The PDK used here is IHP SG13G2 with a modified .lib file: the timing, capacitance and power values were changed, while the .lef, .gds and wire RC files are unchanged. All results below are for the modified .lib, and differ from what the original PDK gives.

### src/rtl/ppu_pkg.sv
// Shared PPU definitions: mode encoding, framebuffer geometry, writer FSM states
// and the pixel FIFO entry layout.
package ppu_pkg;

    typedef enum logic [1:0] {
        MODE_H_BLANK = 2'd0,
        MODE_V_BLANK = 2'd1,
        MODE_SCAN    = 2'd2,
        MODE_DRAW    = 2'd3
    } ppu_mode_t;

    localparam int FB_WIDTH  = 160;
    localparam int FB_HEIGHT = 144;

    typedef enum logic [1:0] {
        WR_IDLE,
        WR_ACTIVE,
        WR_DRAIN,
        WR_SWAP
    } fb_wr_state_t;

    typedef struct packed {
        logic [1:0] shade;
        logic [7:0] x;
        logic [7:0] y;
    } px_entry_t;

    // y*160 + x using shifts only: 160 = 128 + 32.
    function automatic logic [14:0] fb_pixel_addr(input logic [7:0] x, input logic [7:0] y);
        return (15'(y) << 7) + (15'(y) << 5) + 15'(x);
    endfunction

endpackage

### src/rtl/ppu_px_fifo.sv
// Synchronous show-ahead FIFO for queued framebuffer pixels; the head entry is
// visible on dout whenever empty is low.
module ppu_px_fifo #(
    parameter int DEPTH = 16,
    parameter int WIDTH = 18
) (
    input  logic             clk,
    input  logic             rst,
    input  logic             flush,
    input  logic             push,
    input  logic             pop,
    input  logic [WIDTH-1:0] din,
    output logic [WIDTH-1:0] dout,
    output logic             full,
    output logic             empty
);

    localparam int AW = $clog2(DEPTH);
    localparam logic [AW:0] PTR_ONE = (AW + 1)'(1);

    logic [WIDTH-1:0] mem [DEPTH];
    logic [AW:0]      wr_ptr;
    logic [AW:0]      rd_ptr;
    logic             do_push;
    logic             do_pop;

    // Pointers carry an extra wrap bit so full and empty are distinguishable.
    assign empty   = (wr_ptr == rd_ptr);
    assign full    = (wr_ptr[AW] != rd_ptr[AW]) && (wr_ptr[AW-1:0] == rd_ptr[AW-1:0]);
    assign do_pop  = pop && !empty;
    assign do_push = push && (!full || do_pop);
    assign dout    = mem[rd_ptr[AW-1:0]];

    always_ff @(posedge clk) begin
        if (do_push) begin
            mem[wr_ptr[AW-1:0]] <= din;
        end
    end

    always_ff @(posedge clk) begin
        if (rst || flush) begin
            wr_ptr <= '0;
            rd_ptr <= '0;
        end else begin
            if (do_push) begin
                wr_ptr <= wr_ptr + PTR_ONE;
            end
            if (do_pop) begin
                rd_ptr <= rd_ptr + PTR_ONE;
            end
        end
    end

endmodule

### src/rtl/ppu_fb_writer.sv
// Converts PPU background pixels into palette shades and queues them as
// framebuffer writes into the back bank, swapping banks once per frame.
module ppu_fb_writer
    import ppu_pkg::*;
#(
    parameter int FIFO_DEPTH = 16
) (
    input  logic        clk,
    input  logic        rst,
    input  logic [1:0]  px_in,
    input  logic        px_valid,
    input  logic [1:0]  ppu_mode,
    input  logic [7:0]  bgp,
    input  logic        lcd_en,
    output logic        fb_wr_en,
    output logic [15:0] fb_wr_addr,
    output logic [1:0]  fb_wr_data,
    input  logic        fb_wr_ready,
    output logic        fb_bank,
    output logic        frame_done,
    output logic        overflow
);

    fb_wr_state_t state;
    ppu_mode_t    mode_now;
    ppu_mode_t    mode_q;
    logic [7:0]   x_cnt;
    logic [7:0]   y_cnt;

    logic         scan_entry;
    logic         vblank_entry;
    logic         line_end;
    logic         in_range;
    logic [1:0]   shade;
    logic         push_req;
    logic         push_ok;
    logic         pop;
    px_entry_t    push_entry;
    px_entry_t    head;
    logic         fifo_full;
    logic         fifo_empty;

    assign mode_now     = ppu_mode_t'(ppu_mode);
    assign scan_entry   = (mode_now == MODE_SCAN) && (mode_q != MODE_SCAN);
    assign vblank_entry = (mode_now == MODE_V_BLANK) && (mode_q != MODE_V_BLANK);
    assign line_end     = (mode_q == MODE_DRAW) && (mode_now == MODE_H_BLANK);
    assign in_range     = (x_cnt < 8'(FB_WIDTH)) && (y_cnt < 8'(FB_HEIGHT));
    assign shade        = bgp[{px_in, 1'b0} +: 2];

    assign push_req   = px_valid && lcd_en && in_range && (state == WR_ACTIVE);
    assign pop        = fb_wr_en && fb_wr_ready;
    assign push_ok    = !fifo_full || pop;
    assign push_entry = '{shade: shade, x: x_cnt, y: y_cnt};

    ppu_px_fifo #(
        .DEPTH (FIFO_DEPTH),
        .WIDTH ($bits(px_entry_t))
    ) u_fifo (
        .clk   (clk),
        .rst   (rst),
        .flush (!lcd_en),
        .push  (push_req),
        .pop   (pop),
        .din   (push_entry),
        .dout  (head),
        .full  (fifo_full),
        .empty (fifo_empty)
    );

    // Head fields are masked while empty so idle outputs read as zero.
    assign fb_wr_en   = !fifo_empty;
    assign fb_wr_data = fifo_empty ? 2'd0 : head.shade;
    assign fb_wr_addr = {fb_bank, fifo_empty ? 15'd0 : fb_pixel_addr(head.x, head.y)};

    // Counters saturate so a runaway line cannot wrap back into the visible area.
    always_ff @(posedge clk) begin
        if (rst) begin
            mode_q <= MODE_H_BLANK;
            x_cnt  <= '0;
            y_cnt  <= '0;
        end else begin
            mode_q <= mode_now;
            if (!lcd_en) begin
                x_cnt <= '0;
                y_cnt <= '0;
            end else begin
                if (scan_entry) begin
                    x_cnt <= '0;
                end else if (px_valid && (x_cnt != 8'hFF)) begin
                    x_cnt <= x_cnt + 8'd1;
                end
                if (vblank_entry) begin
                    y_cnt <= '0;
                end else if (line_end && (y_cnt != 8'hFF)) begin
                    y_cnt <= y_cnt + 8'd1;
                end
            end
        end
    end

    always_ff @(posedge clk) begin
        if (rst) begin
            state      <= WR_IDLE;
            fb_bank    <= 1'b0;
            frame_done <= 1'b0;
            overflow   <= 1'b0;
        end else begin
            frame_done <= 1'b0;
            if (push_req && !push_ok) begin
                overflow <= 1'b1;
            end
            if (!lcd_en) begin
                state <= WR_IDLE;
            end else begin
                case (state)
                    WR_IDLE: begin
                        if (mode_now == MODE_SCAN) begin
                            state <= WR_ACTIVE;
                        end
                    end
                    WR_ACTIVE: begin
                        if (vblank_entry) begin
                            state <= WR_DRAIN;
                        end
                    end
                    WR_DRAIN: begin
                        if (fifo_empty) begin
                            state      <= WR_SWAP;
                            fb_bank    <= ~fb_bank;
                            frame_done <= 1'b1;
                        end
                    end
                    WR_SWAP: begin
                        state <= WR_ACTIVE;
                    end
                    default: begin
                        state <= WR_IDLE;
                    end
                endcase
            end
        end
    end

endmodule

### config.mk
export PLATFORM = ihp-sg13g2
export DESIGN_NAME = ppu_fb_writer
export DESIGN_NICKNAME = d
export VERILOG_FILES = /design/src/rtl/ppu_pkg.sv /design/src/rtl/ppu_px_fifo.sv /design/src/rtl/ppu_fb_writer.sv
export SDC_FILE = /design/constraint.sdc
export NUM_CORES = 1
export LEC_CHECK = 0
export ABC_AREA = 1
export BUFFER_PORTS_ARGS = -buffer_cell sg13g2_buf_2
export CORE_MARGIN = 22
export CORE_UTILIZATION = 45
export DETAILED_ROUTE_END_ITERATION = 10
export GPL_ROUTABILITY_DRIVEN = 0
export HOLD_SLACK_MARGIN = 0.02
export LIB_FILES = /design/modified/sg13g2_stdcell_typ_1p20V_25C.lib
export SLEW_MARGIN = 40
export SYNTH_ARGS = -nofsm -noshare
export SYNTH_HDL_FRONTEND = slang
export SYNTH_SLANG_ARGS = --single-unit
### constraint.sdc
create_clock -name clk -period 5.2 [get_ports clk]
set_input_delay 0.78 -clock clk [delete_from_list [all_inputs] [get_ports clk]]
set_output_delay 0.78 -clock clk [all_outputs]
set_load 0.01 [all_outputs]
### ihp-sg13g2_excerpts/config.mk
# Some lines of ihp-sg13g2/config.mk
# A value set with ?= is a default, which the design's own settings replace.
export DONT_USE_CELLS += \
sg13g2_lgcp_1 \
sg13g2_sighold \
sg13g2_slgcp_1 \
sg13g2_dfrbp_2
export IO_PLACER_V ?= Metal2
export IO_PLACER_H ?= Metal3
export CORE_MARGIN ?= 17.5
export PLACE_DENSITY ?= 0.65
export MIN_ROUTING_LAYER    ?= Metal2
export MAX_ROUTING_LAYER    ?= Metal5
### ihp-sg13g2_excerpts/tech.lef
# Some lines of ihp-sg13g2/lef/sg13g2_tech.lef
LAYER Metal2
  TYPE ROUTING ;
  DIRECTION VERTICAL ;
  PITCH 0.48 ;
  WIDTH 0.20 ;
END Metal2
LAYER Metal3
  TYPE ROUTING ;
  DIRECTION HORIZONTAL ;
  PITCH 0.42 ;
  WIDTH 0.20 ;
END Metal3
LAYER Metal4
  TYPE ROUTING ;
  DIRECTION VERTICAL ;
  PITCH 0.48 ;
  WIDTH 0.20 ;
END Metal4
LAYER Metal5
  TYPE ROUTING ;
  DIRECTION HORIZONTAL ;
  PITCH 0.42 ;
  WIDTH 0.20 ;
END Metal5
# Some lines of ihp-sg13g2/lef/sg13g2_stdcell.lef
SITE CoreSite
  CLASS CORE ;
  SIZE 0.48 BY 3.78 ;
END CoreSite
### ihp-sg13g2_excerpts/setRC.tcl
# Some lines of ihp-sg13g2/setRC.tcl
# kohm/um and pF/um, for estimates until the routed wires are extracted.
set_layer_rc -layer Metal2 -resistance 2.53519E-03 -capacitance 1.69121E-04
set_layer_rc -layer Metal3 -resistance 1.54329E-03 -capacitance 1.82832E-04
set_layer_rc -layer Metal4 -resistance 6.31424E-04 -capacitance 1.66454E-04
set_layer_rc -layer Metal5 -resistance 6.84051E-04 -capacitance 8.57431E-05
set_wire_rc -signal -resistance 2.07259E-03 -capacitance 1.73072E-04
set_wire_rc -clock -resistance 2.48603E-03 -capacitance 1.44812E-04
### ihp-sg13g2_excerpts/modified/cells.lib
/* modified .lib: these are not the original PDK's values */
/* Excerpt of the modified library that the flow read. It holds, for a selection of cell families,
   the type with the most total area after synthesis of run 1. Some cells of the worst setup path
   after layout of run 1 are included. Some of that path's arcs have their delay table, with only
   the index points near the path's slews and loads. The other tables are samples, cut to their
   first index points. Everything else is left out. */
/* /design/modified/sg13g2_stdcell_typ_1p20V_25C.lib (modified) */
library (sg13g2_stdcell_typ_1p20V_25C) {
  delay_model : table_lookup;
  capacitive_load_unit (1,pf);
  leakage_power_unit : "1pW";
  time_unit : "1ns";
  voltage_unit : "1V";
  nom_voltage : 1.2;
  power_lut_template (POWER_7x7ds1) {
    variable_1 : input_transition_time;
    variable_2 : total_output_net_capacitance;
  }
  lu_table_template (TIMING_DELAY_7x7ds1) {
    variable_1 : input_net_transition;
    variable_2 : total_output_net_capacitance;
  }
  power_lut_template (passive_POWER_7x1ds1) {
    variable_1 : input_transition_time;
  }
  cell (sg13g2_a21oi_1) {
    area : 9.072;
    cell_leakage_power : 262.152;
    pin (Y) {
      direction : "output";
      function : "!((A1*A2)+B1)";
      max_capacitance : 0.3;
      timing () {
        related_pin : "A1";
        timing_sense : negative_unate;
        timing_type : combinational;
        cell_rise (TIMING_DELAY_7x7ds1) {
          index_1 ("0.0186, 0.0966");
          index_2 ("0.001, 0.0234, 0.039");
          values ( \
            "0.0534776, 0.203721, 0.306359", \
            "0.0828185, 0.240725, 0.343846" \
          );
        }
      }
      internal_power () {
        related_pin : "B1";
        rise_power (POWER_7x7ds1) {
          index_1 ("0.0186, 0.0966, 0.174");
          index_2 ("0.001, 0.0234");
          values ( \
            "0.00242526, 0.00290915", \
            "0.00236097, 0.00264001", \
            "0.00252751, 0.00255723" \
          );
        }
      }
    }
    pin (A1) {
      direction : "input";
      capacitance : 0.00286322;
      rise_capacitance : 0.00283662;
      fall_capacitance : 0.00288982;
    }
    pin (A2) {
      direction : "input";
      capacitance : 0.00289702;
      rise_capacitance : 0.00294103;
      fall_capacitance : 0.002853;
    }
    pin (B1) {
      direction : "input";
      capacitance : 0.00273438;
      rise_capacitance : 0.00280136;
      fall_capacitance : 0.0026674;
    }
  }
  cell (sg13g2_and3_1) {
    area : 12.7008;
    cell_leakage_power : 193.594;
    pin (X) {
      direction : "output";
      function : "(A*B*C)";
      max_capacitance : 0.3;
      timing () {
        related_pin : "A";
        timing_sense : positive_unate;
        timing_type : combinational;
        cell_rise (TIMING_DELAY_7x7ds1) {
          index_1 ("0.0186, 0.0966");
          index_2 ("0.001, 0.0234");
          values ( \
            "0.122265, 0.225091", \
            "0.165512, 0.269032" \
          );
        }
      }
    }
    pin (A) {
      direction : "input";
      capacitance : 0.00339786;
      rise_capacitance : 0.00338832;
      fall_capacitance : 0.00340739;
    }
    pin (B) {
      direction : "input";
      capacitance : 0.00336931;
      rise_capacitance : 0.00342575;
      fall_capacitance : 0.00331287;
    }
    pin (C) {
      direction : "input";
      capacitance : 0.00338012;
      rise_capacitance : 0.00345266;
      fall_capacitance : 0.00330759;
    }
  }
  cell (sg13g2_buf_1) {
    area : 7.2576;
    cell_leakage_power : 237.182;
    pin (X) {
      direction : "output";
      function : "A";
      max_capacitance : 0.3;
      timing () {
        related_pin : "A";
        timing_sense : positive_unate;
        timing_type : combinational;
        cell_rise (TIMING_DELAY_7x7ds1) {
          index_1 ("0.0186, 0.0966, 0.174, 0.3294");
          index_2 ("0.0234, 0.039, 0.0648");
          values ( \
            "0.107243, 0.147769, 0.214662", \
            "0.138782, 0.179374, 0.246162", \
            "0.158824, 0.199339, 0.266239", \
            "0.188515, 0.228953, 0.295551" \
          );
        }
      }
    }
    pin (A) {
      direction : "input";
      capacitance : 0.00307821;
      rise_capacitance : 0.00311811;
      fall_capacitance : 0.00303831;
    }
  }
  cell (sg13g2_dfrbpq_1) {
    area : 48.9888;
    cell_leakage_power : 842.351;
    pin (Q) {
      direction : "output";
      function : "IQ";
      max_capacitance : 0.3;
      timing () {
        related_pin : "CLK";
        timing_sense : non_unate;
        timing_type : rising_edge;
        cell_fall (TIMING_DELAY_7x7ds1) {
          index_1 ("0.0186, 0.0966");
          index_2 ("0.0648, 0.108, 0.18");
          values ( \
            "0.270773, 0.356808, 0.499908", \
            "0.304831, 0.39073, 0.534245" \
          );
        }
      }
    }
    pin (CLK) {
      direction : "input";
      capacitance : 0.00379446;
      rise_capacitance : 0.00406801;
      fall_capacitance : 0.00347532;
      internal_power () {
        rise_power (passive_POWER_7x1ds1) {
          index_1 ("0.0186, 0.0966, 0.174");
          values ( \
            "0.00839557, 0.00810198, 0.00812204" \
          );
        }
      }
    }
    pin (D) {
      direction : "input";
      capacitance : 0.00194488;
      rise_capacitance : 0.00193106;
      fall_capacitance : 0.00195872;
    }
    pin (RESET_B) {
      direction : "input";
      capacitance : 0.00696872;
      rise_capacitance : 0.00698233;
      fall_capacitance : 0.00695738;
    }
    ff (IQ,IQN) {
      clear : "RESET_B'";
      clocked_on : "CLK";
      next_state : "D";
    }
  }
  cell (sg13g2_inv_1) {
    area : 5.4432;
    cell_leakage_power : 75.6038;
    pin (Y) {
      direction : "output";
      function : "!(A)";
      max_capacitance : 0.3;
    }
    pin (A) {
      direction : "input";
      capacitance : 0.00375636;
      rise_capacitance : 0.00382415;
      fall_capacitance : 0.00368858;
    }
  }
  cell (sg13g2_inv_2) {
    area : 7.2576;
    pin (Y) {
      direction : "output";
      function : "!(A)";
      max_capacitance : 0.6;
      timing () {
        related_pin : "A";
        timing_sense : negative_unate;
        timing_type : combinational;
        cell_rise (TIMING_DELAY_7x7ds1) {
          index_1 ("0.0186, 0.0966");
          index_2 ("0.001, 0.0468");
          values ( \
            "0.0173453, 0.081773", \
            "0.0326536, 0.122915" \
          );
        }
      }
    }
    pin (A) {
      direction : "input";
      capacitance : 0.00743409;
      rise_capacitance : 0.00756708;
      fall_capacitance : 0.00730109;
    }
  }
  cell (sg13g2_mux2_1) {
    area : 18.144;
    cell_leakage_power : 455.727;
    pin (X) {
      direction : "output";
      function : "(!S*A0)+(S*A1)";
      max_capacitance : 0.3;
      timing () {
        related_pin : "A0";
        timing_sense : positive_unate;
        timing_type : combinational;
        cell_rise (TIMING_DELAY_7x7ds1) {
          index_1 ("0.0186, 0.0966, 0.174");
          index_2 ("0.001, 0.0234, 0.039");
          values ( \
            "0.0590995, 0.111927, 0.145133", \
            "0.0856657, 0.138743, 0.172021", \
            "0.103744, 0.157489, 0.190874" \
          );
        }
      }
    }
    pin (A0) {
      direction : "input";
      capacitance : 0.00339227;
      rise_capacitance : 0.00344407;
      fall_capacitance : 0.00334046;
    }
    pin (A1) {
      direction : "input";
      capacitance : 0.00351922;
      rise_capacitance : 0.00357082;
      fall_capacitance : 0.00346763;
    }
    pin (S) {
      direction : "input";
      capacitance : 0.00616138;
      rise_capacitance : 0.00621784;
      fall_capacitance : 0.00610492;
    }
  }
  cell (sg13g2_nand2_1) {
    area : 7.2576;
    cell_leakage_power : 203.926;
    pin (Y) {
      direction : "output";
      function : "!(A*B)";
      max_capacitance : 0.3;
      timing () {
        related_pin : "A";
        timing_sense : negative_unate;
        timing_type : combinational;
        cell_fall (TIMING_DELAY_7x7ds1) {
          index_1 ("0.0186, 0.0966, 0.174, 0.3294");
          index_2 ("0.001, 0.0234, 0.039");
          values ( \
            "0.0265314, 0.109245, 0.165337", \
            "0.0465795, 0.145727, 0.202556", \
            "0.05788, 0.177054, 0.237767", \
            "0.0733339, 0.226296, 0.297521" \
          );
        }
      }
    }
    pin (A) {
      direction : "input";
      capacitance : 0.00343426;
      rise_capacitance : 0.00348389;
      fall_capacitance : 0.00338462;
    }
    pin (B) {
      direction : "input";
      capacitance : 0.00354396;
      rise_capacitance : 0.00368428;
      fall_capacitance : 0.00340364;
    }
  }
  cell (sg13g2_nand2_2) {
    area : 10.8864;
    pin (Y) {
      direction : "output";
      function : "!(A*B)";
      max_capacitance : 0.6;
      timing () {
        related_pin : "A";
        timing_sense : negative_unate;
        timing_type : combinational;
        cell_fall (TIMING_DELAY_7x7ds1) {
          index_1 ("0.0186, 0.0966");
          index_2 ("0.001, 0.0468, 0.078");
          values ( \
            "0.0244279, 0.113069, 0.171587", \
            "0.0428245, 0.149499, 0.208728" \
          );
        }
      }
    }
    pin (A) {
      direction : "input";
      capacitance : 0.00665403;
      rise_capacitance : 0.00676422;
      fall_capacitance : 0.00654385;
    }
    pin (B) {
      direction : "input";
      capacitance : 0.00679862;
      rise_capacitance : 0.00708325;
      fall_capacitance : 0.006514;
    }
  }
  cell (sg13g2_nor2_1) {
    area : 7.2576;
    cell_leakage_power : 199.016;
    pin (Y) {
      direction : "output";
      function : "!(A+B)";
      max_capacitance : 0.3;
      timing () {
        related_pin : "A";
        timing_sense : negative_unate;
        timing_type : combinational;
        cell_rise (TIMING_DELAY_7x7ds1) {
          index_1 ("0.0186, 0.0966, 0.174");
          index_2 ("0.001, 0.0234, 0.039");
          values ( \
            "0.0352362, 0.14525, 0.220665", \
            "0.0551129, 0.171394, 0.247062", \
            "0.0659131, 0.194205, 0.270838" \
          );
        }
      }
      internal_power () {
        related_pin : "B";
        rise_power (POWER_7x7ds1) {
          index_1 ("0.0186, 0.0966, 0.174");
          index_2 ("0.001, 0.0234");
          values ( \
            "0.0021685, 0.0025741", \
            "0.00208752, 0.0023282", \
            "0.00223711, 0.00230673" \
          );
        }
      }
    }
    pin (A) {
      direction : "input";
      capacitance : 0.00398329;
      rise_capacitance : 0.00394596;
      fall_capacitance : 0.00402063;
    }
    pin (B) {
      direction : "input";
      capacitance : 0.00382397;
      rise_capacitance : 0.00392053;
      fall_capacitance : 0.0037274;
    }
  }
  cell (sg13g2_o21ai_1) {
    area : 9.072;
    cell_leakage_power : 314.067;
    pin (Y) {
      direction : "output";
      function : "!((A1+A2)*B1)";
      max_capacitance : 0.3;
      timing () {
        related_pin : "A1";
        timing_sense : negative_unate;
        timing_type : combinational;
        cell_rise (TIMING_DELAY_7x7ds1) {
          index_1 ("0.0186, 0.0966");
          index_2 ("0.001, 0.0234");
          values ( \
            "0.0802098, 0.268352", \
            "0.114418, 0.307238" \
          );
        }
      }
    }
    pin (A1) {
      direction : "input";
      capacitance : 0.00431558;
      rise_capacitance : 0.00443415;
      fall_capacitance : 0.00419702;
    }
    pin (A2) {
      direction : "input";
      capacitance : 0.00427597;
      rise_capacitance : 0.00451525;
      fall_capacitance : 0.00403668;
    }
    pin (B1) {
      direction : "input";
      capacitance : 0.00410833;
      rise_capacitance : 0.00422351;
      fall_capacitance : 0.00399314;
    }
  }
  cell (sg13g2_or2_1) {
    area : 9.072;
    cell_leakage_power : 251.62;
    pin (X) {
      direction : "output";
      function : "(A+B)";
      max_capacitance : 0.3;
      timing () {
        related_pin : "A";
        timing_sense : positive_unate;
        timing_type : combinational;
        cell_rise (TIMING_DELAY_7x7ds1) {
          index_1 ("0.0186, 0.0966, 0.174");
          index_2 ("0.001, 0.0234, 0.039");
          values ( \
            "0.0445297, 0.0966494, 0.130961", \
            "0.073889, 0.126422, 0.160776", \
            "0.0928226, 0.146043, 0.180364" \
          );
        }
      }
    }
    pin (A) {
      direction : "input";
      capacitance : 0.00316;
      rise_capacitance : 0.0031479;
      fall_capacitance : 0.00317208;
    }
    pin (B) {
      direction : "input";
      capacitance : 0.00294031;
      rise_capacitance : 0.00300667;
      fall_capacitance : 0.00287395;
    }
  }
  cell (sg13g2_tiehi) {
    area : 7.2576;
    cell_leakage_power : 94.6477;
    pin (L_HI) {
      direction : "output";
      function : "1";
    }
  }
  cell (sg13g2_xnor2_1) {
    area : 14.5152;
    cell_leakage_power : 264.883;
    pin (Y) {
      direction : "output";
      function : "!(A^B)";
      max_capacitance : 0.3;
      timing () {
        related_pin : "A";
        timing_sense : non_unate;
        timing_type : combinational;
        cell_rise (TIMING_DELAY_7x7ds1) {
          index_1 ("0.0186, 0.0966, 0.174");
          index_2 ("0.001, 0.0234, 0.039");
          values ( \
            "0.0484125, 0.165909, 0.245949", \
            "0.0729246, 0.194539, 0.274902", \
            "0.088152, 0.219267, 0.300324" \
          );
        }
      }
    }
    pin (A) {
      direction : "input";
      capacitance : 0.00764563;
      rise_capacitance : 0.00769077;
      fall_capacitance : 0.0076005;
    }
    pin (B) {
      direction : "input";
      capacitance : 0.0069201;
      rise_capacitance : 0.00694907;
      fall_capacitance : 0.00689113;
    }
  }
}
The following results are with the modified .lib, not the original.
# Word-level counts from Yosys, hierarchy flattened
# Memory sizes are Yosys's and may differ from the RTL's. A register that Yosys moved wholly into a read port is not among the register bits.
# Cells that the tools add are included.
# word_totals
regBits,33
ram_bits,288
in_bits,17
output_inout_bits,22
elab_cells,78
n_memories,1
# classes
addsub,6
order_cmp,2
eq_ne,16
shift,1
muxes,11
bitwise_logic,3
n_reduce_logical,29
# mem_list
name,depth,width,rd,rd_clocked_by_memory_dff,write_ports,line,source
u_fifo.mem,16,18,1,1,1,ppu_px_fifo.sv:21,logic [WIDTH-1:0] mem [DEPTH];
# op_table
op,n
8-bit by 1-bit adder with 8-bit output (second input constant),2
8-bit less-than comparator (second input constant),2
8-bit != test (second input constant),2
15-bit by 13-bit adder with 15-bit output,1
15-bit by 8-bit adder with 15-bit output,1
15-bit two-way mux,1
1-bit logical AND,14
5-bit by 1-bit adder with 5-bit output (second input constant),2
3-bit OR reduction,3
2-bit == test (second input constant),4
2-bit two-way mux,4
4-bit two-way mux,2
2-bit != test (second input constant),4
2-bit one-hot mux with 4 select lines,1
8-bit by 4-bit variable part select with 2-bit output,1
3-bit AND reduction,2
5-bit == test,1
2-bit by 1-bit == test with 1-bit output (second input constant),2
4-bit == test,1
1-bit zero test,4
2-bit zero test,2
1-bit logical OR,3
1-bit two-way mux,3
1-bit inverter,3
3 further kinds,3

# Depth between registers and ports, before layout
# Gate-level depths: netlist of run 1.
# logic_depth
depth_word,8
mapped_depth,31
depth_no_buf,29

# Hierarchy
# A second synthesis of run 1 with hierarchy kept.
# unflattened
hier_cells,2268
area_unflattened_um2,32180.2
# by_module_without_submodules
mod,instances,cells_per_inst,area_each_um2,seq_area_each_um2
ppu_px_fifo,1,2018,29191.8,14794.6
ppu_fb_writer,1,250,2988.3,1126.7

# Worst setup path after synthesis of run 1
# OpenSTA, ideal clock, no wires.
# synth_path
kind,register -> output
startpoint,register with a tool-made name
endpoint,output fb_wr_addr[14]
t_arrival_ps,1771
required_time_ps,4420
slack_ps,2649
stages_incl_launch_ff,25
n_path_buf,7
path_cell_list,dfrbpq_1 -> buf_16 -> buf_16 -> buf_16 -> buf_16 -> buf_16 -> buf_16 -> nand2_1 -> nand3_1 -> nand3_1 -> a21oi_2 -> a21o_1 -> buf_2 -> xnor2_1 -> xor2_1 -> nand2_2 -> nand2_2 -> nand2_2 -> nand2_2 -> nand2_2 -> nand2_2 -> nand3_1 -> nand2_2 -> nand2_2 -> inv_2
# synth_lines
element,line,source
end: declaration,ppu_fb_writer.sv:16,"output logic [15:0] fb_wr_addr,"

# Use of the excerpt's cells after synthesis of run 1
# synth_cells_by_type
cell,n,total_area_um2
dfrbpq_1,325,15921.4
a21oi_1,292,2649.0
nor2_1,296,2148.2
nand2_1,245,1778.1
o21ai_1,128,1161.2
buf_1,108,783.8
inv_1,112,609.6
nand2_2,24,261.3
mux2_1,10,181.4
xnor2_1,10,145.2
and3_1,4,50.8
inv_2,3,21.8
or2_1,2,18.1
tiehi,1,7.3
other types (21),355,4073.3
total,1915,29810.6

# Cell delays on the worst setup path of the routed design of run 1
# Loads are pin plus wire capacitance. Wire resistance can move a delay away from a plain table lookup.
# layout_path_start
kind,register -> output
launch_clk_at_ns,0.3311
# layout_path_arcs
cell,arc,edge_in_out,input_wire_delay_ns,input_transition_ns,fanout,load_pF,arc_delay_ns,t_out_ns
dfrbpq_1,CLK to Q,rise to fall,0.0000,0.0269,8,0.0887,0.3210,0.6521
inv_16,A to Y,fall to rise,0.0016,0.2473,8,0.0370,0.0564,0.7101
buf_1,A to X,rise to rise,0.0000,0.0489,8,0.0376,0.1562,0.8663
buf_1,A to X,rise to rise,0.0006,0.1476,6,0.0409,0.1971,1.0640
buf_1,A to X,rise to rise,0.0008,0.1600,6,0.0310,0.1747,1.2395
buf_1,A to X,rise to rise,0.0002,0.1232,8,0.0417,0.1925,1.4323
nand2_1,A to Y,rise to fall,0.0011,0.1628,1,0.0080,0.0923,1.5256
nand3_1,A to Y,fall to rise,0.0001,0.0690,1,0.0043,0.0460,1.5717
nand3_1,B to Y,rise to fall,0.0000,0.0535,1,0.0074,0.0924,1.6641
nand3_1,A to Y,fall to rise,0.0001,0.0852,1,0.0047,0.0521,1.7163
nand2_1,A to Y,rise to fall,0.0000,0.0587,4,0.0288,0.1472,1.8635
nand2_1,B to Y,fall to rise,0.0005,0.1503,3,0.0129,0.0992,1.9632
[... 5 more ...],-,-,-,-,-,-,-,-
nand2_2,A to Y,fall to rise,0.0001,0.0491,2,0.0139,0.0430,2.3960
nand2_2,A to Y,rise to fall,0.0001,0.0415,2,0.0119,0.0522,2.4484
nand2_2,A to Y,fall to rise,0.0001,0.0489,2,0.0119,0.0401,2.4886
nand2_2,A to Y,rise to fall,0.0000,0.0337,2,0.0123,0.0507,2.5394
nand2_2,A to Y,fall to rise,0.0001,0.0496,2,0.0125,0.0412,2.5806
nand2_2,A to Y,rise to fall,0.0001,0.0378,2,0.0114,0.0501,2.6308
nand2_2,A to Y,fall to rise,0.0001,0.0476,3,0.0175,0.0478,2.6787
nand3_1,A to Y,rise to fall,0.0001,0.0459,1,0.0079,0.0847,2.7635
nand2_2,B to Y,fall to rise,0.0001,0.0832,1,0.0077,0.0497,2.8133
nand2_2,A to Y,rise to fall,0.0001,0.0356,1,0.0080,0.0425,2.8558
inv_2,A to Y,fall to rise,0.0000,0.0522,1,0.0055,0.0313,2.8872
buf_2,A to X,rise to rise,0.0001,0.0238,1,0.0147,0.0739,2.9611
# layout_path_end
t_arrival_ns,2.9614
required_time_ns,4.4200
slack_ns,1.4586

The following results are with the modified .lib, not the original.
==> impl_metrics.toml, run 1 <==
[global_route]
grt_overflow = 0
grt_max_degree = 9
grt_pass1_wl_um = 91900
grt_antenna_before_repair = 0
grtUsageTotal_pct = 8.58
first_global_vias = 13700

[yosys]
ys.warnings.count = 1
dominantRegCellSynth = "dfrbpq_1"
synth_cells = 1915
ys_seq_area_share_pct = 53.4
netlist_area_um2 = 29800
yosys.cell_types.count = 35
synth_seq_cells = 325
avgSynthCellArea_um2 = 15.6

[worst_setup_path]
worstRegToRegCells = 12
ff2ff_setup_slack_ns = 2.87
end_kind = "output port"
cp_data_required_time_ns = 4.42
critPathKind = "reg -> out"
cpPeakStageDelay_ns = 0.32
cp_slowest_cell = "dfrbpq_1"
path_max_fanout = 8
critPathMostFrequentCell = "nand2_2"
rr_startpoint = "y_cnt[4]"
critPathBufInv = 7
cp-start-kind = "register"
timing.rr.end = "u_fifo.mem[2][7]"
crit_family = "simple AND/OR/NAND/NOR gates"
cp.arrival_ns = 2.96

[drt]
drt_pass1_iterations = 4
antenna_left = 0
drtIter0Drc = 574
wl_um = 59300
route.detailed.drc = 0
wl_per_cell_um = 24.9
vias = 13500
vias_per_cell = 5.66

[power]
ir_drop_mv = 4.24
powerDensity_nw_per_um2 = 146
p_leak_nw = 3530

[timing]
period_share_pct = 71.9
fin_hold_ws_ns = 0.273
fin_skew_ns = 0.0101
setup_tns_ns = 0
setup_viol = 0
rsz0062_at_grt = "no"
hold_viol_final = 0
tightest_slew_ns = 0.500
timing.fmax_mhz = 267
slew_viol_final = 0
slew_headroom_pct = 80.0
fin_crit_ns = 3.74
drv_fanout = 0

[clock_tree]
holdBufCountCts = 0
worstSkewPairLatency_ns = 0.34
cts_buffers = 50
cts_root_buf = "buf_8"
cts_resized = 0
cts.sinks = 325
clk_pin_slew_ns = 0.03
htreeDepth = 3
cts_setup_buffers = 0
cts_tree = "built"
cts_buffer_depth = 3

[place]
dp_hpwl_um = 46200
placed_area_um2 = 32100
numPortBuffers = 38

[hold_path]
min_to = "u_fifo.mem[12][17]"
hold_depth = 1
worstHoldStart = "u_fifo.mem[12][17]"
hold_path_class = "reg -> reg"

[floorplanning]
die_w_um = 301
die_area_um2 = 90800
die-height_um = 301
pin_count = 39
n_tap_cell = 0
num_rows = 67
start_util_pct = 45.8
coreArea_um2 = 65200

[cells_and_area]
design_area_um2 = 34500
drive_above_1_share_pct = 5.71
area_delta_synth_final_pct = 15.7
nets = 2391
fillers = 3745
diodes = 0

[status]
outcome = "finished, final reports clean"

[job]
drv_cap = 0
==> Yosys cell counts (9+ instances only) <==
library cell,number,area (um^2)
a21o_1,11,140
a21oi_1,292,2650
buf_1,108,784
buf_16,12,544
buf_2,9,81.6
buf_8,14,330
dfrbpq_1,325,15900
inv_1,112,610
mux2_1,10,181
nand2_1,245,1780
nand2_2,24,261
nand2b_1,49,445
nand3_1,157,1420
nor2_1,296,2150
nor2b_1,20,181
nor3_1,50,454
o21ai_1,128,1160
xnor2_1,10,145
==> power breakdown <==
part	switching, W	total [W]	internal, W
Clock	0.000932	0.00206	0.00112
Sequential	0.0000214	0.00263	0.00261
Combinational	0.000236	0.000352	0.000115
==> per-layer routing <==
layer	vias to the layer above	global-route usage, %	routed length (um)
Metal5	-	0	0
Metal4	0	0.219	1400
Metal3	213	14.9	28000
Metal2	6140	19.7	29900
Metal1	7129	-	-
==> stage by stage <==
step | setup WS (ns) | util (%) | cells | total power (W)
after floorplan | 2.65 | - | 2239 | 0.00294
after global placement | 1.93 | 49.2 | 2322 | 0.00299
after detailed placement | 1.88 | 49.2 | 2322 | 0.00300
after CTS | 1.49 | 52.9 | 2380 | 0.00505
after global routing | 1.16 | 52.9 | 2380 | 0.00518
final | 1.46 | 52.9 | 2380 | 0.00504
==> placed cells by master (no fill, tap or decap), types with 11 or more instances in the layout <==
cell type | synthesis | routed
dfrbpq_1 | 325 | 325
tiehi | 1 | 325
nor2_1 | 296 | 296
a21oi_1 | 292 | 292
nand2_1 | 245 | 245
buf_1 | 108 | 194
nand3_1 | 157 | 157
o21ai_1 | 128 | 128
inv_1 | 112 | 112
nor3_1 | 50 | 50
nand2b_1 | 49 | 49
buf_16 | 12 | 48
buf_2 | 9 | 38
nand2_2 | 24 | 24
nor2b_1 | 20 | 20
a21o_1 | 11 | 11
==> area by class of cell <==
type	instances	area (um^2)	share of cell area, %
Tie cell	325	2360	6.84
Timing Repair Buffer	232	1750	5.08
Inverter	117	684	1.98
Clock buffer	58	2410	6.99
Multi-Input combinational cell	1323	11400	33.0
Sequential cell	325	15900	46.1
==> registers in the layout, indices dropped and copies added (netlist names), 2 cells and up, named ones only <==
register and count:
state 2, x_cnt 8, u_fifo.mem 288, u_fifo.rd_ptr 5, mode_q 2, u_fifo.wr_ptr 5, y_cnt 8
==> cell families after synthesis <==
family | synth area share [%]
xor gates and xnor gates | 0.828
other | 0.0243
buffers and inverters | 8.42
AOI/OAI and AO/OA | 13.6
and+or+nand+nor | 23.1
muxes | 0.609
DFF | 53.4
==> how the worst max path moves through the flow <==
stage,slack [ns],depth (start not counted),endpoint,from
after floorplan,2.65,24,fb_wr_addr[14],register
after global placement,1.93,29,fb_wr_addr[14],register
after global routing,1.16,27,fb_wr_addr[14],register
after detailed placement,1.88,28,fb_wr_addr[14],register
after CTS,1.49,28,fb_wr_addr[14],register
final,1.46,28,fb_wr_addr[14],register
(Power assumes the default switching activity.)
==> run 2, diff against run 1 <==
==> constraint.sdc (replaced) <==
create_clock -name clk -period 3.45 [get_ports clk]
set_input_delay 0.5175 -clock clk [delete_from_list [all_inputs] [get_ports clk]]
set_output_delay 0.5175 -clock clk [all_outputs]
set_load 0.01 [all_outputs]
The following results are with the modified .lib, not the original.
==> run 2 against run 1 <==
  * First-iteration DRC count is 2.6% higher
  * Final cell count is 0.38% higher
  * Flip-flop and latch count stayed put
  * Hold slack better by 0.0018 ns
  * Setup slack worse by 1.2 ns
  * Register-to-register slack worse by 1.7 ns
  * Die area stayed put
  * Critical path depth is 10 lower
  * Sequential power is 51% higher
  * Global-route usage is 0.22 points higher
==> impl_metrics.toml, run 2 (synthesis results as in run 1) <==
[worst_setup_path]
cp-start-kind = "register"
critPathKind = "reg -> out"
end_kind = "output port"
cpPeakStageDelay_ns = 0.32
path_max_fanout = 8
critPathBufInv = 4
crit_family = "buffers and inverters"
path_cells = "buf_1 > buf_1 > nand3_1 > a21oi_2 > a21o_1 > xnor2_1 > xor2_1 > nand2_2 > nand2_2 > nand2_2 > nand2_2 > nand2_2 > nand2_2 > nand3_1 > nand2_2 > nand2_2 > inv_2 > buf_2"
cp.arrival_ns = 2.72
critPathMostFrequentCell = "nand2_2"
cp_slowest_cell = "dfrbpq_1"
cp_data_required_time_ns = 2.93

[cells_and_area]
nets = 2400
drive_above_1_share_pct = 6.32
mostFrequentLayoutCells = "tiehi, dfrbpq_1, nor2_1"
largest_reg_flops = 288
area_delta_synth_final_pct = 16.1
layout_commonest_cell = "tiehi"
diodes = 0

[clock_tree]
cts_tree = "built"
cts_root_buf = "buf_8"
clk_pin_slew_ns = 0.03
cts_buffer_depth = 3
htreeDepth = 3
cts.sinks = 325
cts_buffers = 50
worstSkewPairLatency_ns = 0.34

[drt]
metal2_length_um = 31100
drtIter0Drc = 589
wl_per_cell_um = 25.4
drt_pass1_iterations = 4
vias_per_cell = 5.72
route.metal4.wl_um = 1210
vias = 13700
antenna_left = 0
routed-wl-metal3_um = 28300
wl_um = 60700
route.detailed.drc = 0

[global_route]
grt_util_metal3_pct = 15.0
grt_antenna_before_repair = 0
grtUsageTotal_pct = 8.80
grtUsagemetal2_pct = 20.8
grt_overflow = 0
grt_max_degree = 9
grt.busiest_layer = "Metal2"
grt_use_metal4_pct = 0
first_global_vias = 13900
grt_pass1_wl_um = 94100

[timing]
rsz0062_at_grt = "no"
setup_tns_ns = 0
setup_viol = 0
slew_headroom_pct = 66.9
fin_crit_ns = 3.24
slew_viol_final = 0
drv_fanout = 0
period_share_pct = 94.0
timing.fmax_mhz = 309
fin_skew_ns = 0.0169
tightest_slew_ns = 0.829
hold_viol_final = 0

[floorplanning]
coreArea_um2 = 65200
pin_count = 39
die_area_um2 = 90800
num_rows = 67
n_tap_cell = 0
die-height_um = 301
die_w_um = 301
start_util_pct = 45.8

[place]
numPortBuffers = 38
dp_hpwl_um = 46700

[power]
powerDensity_nw_per_um2 = 220
total_power_w = 0.00762
p_leak_nw = 3550
ir_drop_mv = 33.0

[job]
drv_cap = 0

[hold_path]
hold_path_class = "reg -> reg"

[status]
outcome = "finished, final reports clean"
[run 2: worst paths after layout]
kind / slack [ns] / to / from / cells past startpoint
setup / recovery: 0.21 / fb_wr_addr[14] / register / 18
hold / removal: 0.27 / u_fifo.mem[1][17] / u_fifo.mem[1][17] / 1
setup reg to reg: 1.22 / u_fifo.mem[13][8] / y_cnt[4] / 11
hold reg to reg: 0.27 / u_fifo.mem[1][17] / u_fifo.mem[1][17] / 1
[run 2: stage by stage]
step | hold slack (ns) | utilization (%) | worst slack [ns] | std cells | cell area [um^2]
after floorplan | 0.257 | - | 1.16 | 2239 | 32200
after CTS | 0.276 | 53.1 | 0.0862 | 2389 | 34600
final | 0.275 | 53.1 | 0.209 | 2389 | 34600
after detailed placement | 0.269 | 49.4 | 0.483 | 2331 | 32200
after global routing | 0.284 | 53.1 | 0.0238 | 2389 | 34600
after global placement | 0.267 | 49.4 | 0.563 | 2331 | 32200
[run 2: layout make-up]
| class | instances | area [um^2] |
|---|---|---|
| inverter | 117 | 684 |
| clock buffer | 58 | 2410 |
| sequential | 325 | 15900 |
| tie | 325 | 2360 |
| timing repair buffer | 241 | 1840 |
| fill | 3667 | 30600 |
| multi-input combinational | 1323 | 11400 |
[run 2: routing by layer]
metal	up-vias	part of all wire, %
Metal1	7140	-
Metal2	6297	51
Metal3	227	47
Metal4	6	2.0
Metal5	-	0.056
[run 2: where the power goes]
group,total (W),internal [W],switching [W]
sequential,0.00396,0.00393,0.0000301
clock,0.00311,0.00169,0.00142
combinational,0.000546,0.000175,0.000370
total,0.00762,0.00580,0.00182
[run 2: repair_timing]
item / 4_1_cts / 5_1_grt
hold buffers: 0 / 0
setup endpoints to repair: 0 / 2
setup buffers: 0 / 0
resized for setup: 0 / 5
hold endpoints to repair: 0 / 0
==> run 3, diff against run 2 <==
--- a/config.mk
+++ b/config.mk
@@ -13,6 +13,7 @@
 export GPL_ROUTABILITY_DRIVEN = 0
 export HOLD_SLACK_MARGIN = 0.02
 export LIB_FILES = /design/modified/sg13g2_stdcell_typ_1p20V_25C.lib
+export PLACE_DENSITY_LB_ADDON = 0.05
 export SLEW_MARGIN = 40
 export SYNTH_ARGS = -nofsm -noshare
 export SYNTH_HDL_FRONTEND = slang
The following results are with the modified .lib, not the original.
==> run 3 against run 2 <==
  * Utilization increased by 0.064 points
  * Clock power hardly changed
  * Fmax up 3.1%
  * Wire length grew 2.5%
==> impl_metrics.toml, run 3 (synthesis results as in run 1) <==
[status]
outcome = "finished, final reports clean"

[power]
p_leak_nw = 3510
pwr-share-clk_pct = 41.0
ir_drop_mv = 7.17
intPower_w = 0.00580
p_seq_share_pct = 52.0
swShare_pct = 23.9
power.switching_w = 0.00182
power_frac_comb_pct = 7.0
powerDensity_nw_per_um2 = 220

[floorplanning]
start_util_pct = 45.8
coreArea_um2 = 65200
die-height_um = 301
num_rows = 67
pin_count = 39
die_w_um = 301
die_area_um2 = 90800
n_tap_cell = 0

[worst_setup_path]
ff2ff_setup_slack_ns = 1.23
worstRegToRegCells = 11
cp_data_required_time_ns = 2.93
rr_startpoint = "y_cnt[6]"
cp.arrival_ns = 2.63
cp-start-kind = "register"
endpoint = "fb_wr_addr[14]"
end_kind = "output port"
timing.rr.end = "u_fifo.mem[13][6]"
path_max_fanout = 8
critPathKind = "reg -> out"

[timing]
hold_viol_final = 0
rsz0062_at_grt = "no"
setup_tns_ns = 0
fin_skew_ns = 0.00839
period_share_pct = 91.1
tightest_slew_ns = 0.630
setup_viol = 0
slew_headroom_pct = 74.9
fin_hold_ws_ns = 0.276
fin_crit_ns = 3.14
slew_viol_final = 0
drv_fanout = 0
timing.fmax_mhz = 318

[clock_tree]
cts_buffers = 50
holdBufCountCts = 0
htreeDepth = 3
cts_root_buf = "buf_8"
cts_tree = "built"
worstSkewPairLatency_ns = 0.35
cts.sinks = 325
clk_pin_slew_ns = 0.03
cts_buffer_depth = 3

[cells_and_area]
layout_commonest_cell = "tiehi"
largest_reg_flops = 288
drive_above_1_share_pct = 6.18
nets = 2404
diodes = 0
mostFrequentLayoutCells = "tiehi, dfrbpq_1, nor2_1"
area_delta_synth_final_pct = 16.2

[drt]
drtIter0Drc = 501
wl_per_cell_um = 26.0
vias = 13400
wl_um = 62200
route.detailed.drc = 0
vias_per_cell = 5.58
antenna_left = 0
drt_pass1_iterations = 4

[global_route]
grtUsageTotal_pct = 9.06
grt_antenna_before_repair = 0
grt_max_degree = 9
grt_overflow = 0
first_global_vias = 13800
grt_pass1_wl_um = 94600

[place]
numPortBuffers = 38
dp_hpwl_um = 48100

[hold_path]
hold_path_class = "reg -> reg"

[job]
drv_cap = 0
## run 3: cell types whose count changed in the layout (fill, tap and decap cells not counted), sizes merged
| cell | change |
|---|---|
| buf | +4 |
## run 3: how the worst min path moves through the flow
stage	startpoint	end	slack, ns	cells past startpoint
6_report	u_fifo.mem[5][12]	u_fifo.mem[5][12]	0.28	2
4_1_cts	u_fifo.mem[5][15]	u_fifo.mem[5][15]	0.28	2
3_5_place_dp	u_fifo.mem[12][17]	u_fifo.mem[12][17]	0.27	1
5_1_grt	u_fifo.mem[1][17]	u_fifo.mem[1][17]	0.29	1
2_1_floorplan	u_fifo.mem[8][15]	u_fifo.mem[8][15]	0.26	2
3_3_place_gp	x_cnt[2]	u_fifo.mem[3][10]	0.27	2
## run 3: final cells by class
cell class                 instances  area [um^2]
tie                              325         2360
multi-input combinational       1323        11400
sequential                       325        15900
inverter                         117          684
timing repair buffer             245         1890
fill                            3769        30500
clock buffer                      58         2410
## run 3: timing repair
action	in CTS	in global routing
endpoints found under the setup margin	0	5
setup buffers	0	2
gates resized for setup	0	5
## run 3: per-layer routing
| layer | wire length, um | share of wire (%) | global-route usage (%) |
|---|---|---|---|
| Metal5 | 78 | 0.13 | 0.0152 |
| Metal4 | 1000 | 1.6 | 0.0381 |
| Metal3 | 30600 | 49 | 16.2 |
| Metal2 | 30500 | 49 | 20.4 |
## run 3: power groups by stage
stage / clock [W] / sequential [W] / combinational, W
finish: 0.00313 / 0.00396 / 0.000530
global route: 0.00328 / 0.00397 / 0.000598
CTS: 0.00316 / 0.00396 / 0.000524
detailed placement: 0 / 0.00400 / 0.000521
global placement: 0 / 0.00399 / 0.000515
floorplan: 0 / 0.00398 / 0.000446
## run 3: per-stage QoR
stage	util [%]	std cells	setup slack, ns	power, W	area, um^2
finish	53.2	2393	0.307	0.00762	34600
CTS	53.1	2391	0.00241	0.00764	34600
global placement	49.4	2333	0.467	0.00451	32200
floorplan	-	2239	1.16	0.00443	32200
detailed placement	49.4	2333	0.403	0.00452	32200
global route	53.2	2393	0.0368	0.00785	34600
## run 3: worst max-delay path, stage by stage (launching register included)
cell	delay (ns)
dfrbpq_1	0.28
buf_2	0.19
buf_1	0.20
nand3_1	0.10
nand3_1	0.07
nand2_1	0.06
nand2_1	0.04
nand2_1	0.14
nand2_2	0.08
nand3_1	0.08
nand2_2	0.07
nand4_1	0.14
nand2_2	0.06
nand2_2	0.05
nand2_2	0.05
nand2_2	0.05
nand2_2	0.04
nand2_2	0.05
nand2_2	0.04
nand2_2	0.05
nand2_2	0.04
nand2_2	0.05
nand2_2	0.05
nand3_1	0.09
nand2_2	0.05
nand2_2	0.05
inv_2	0.03
buf_2	0.07
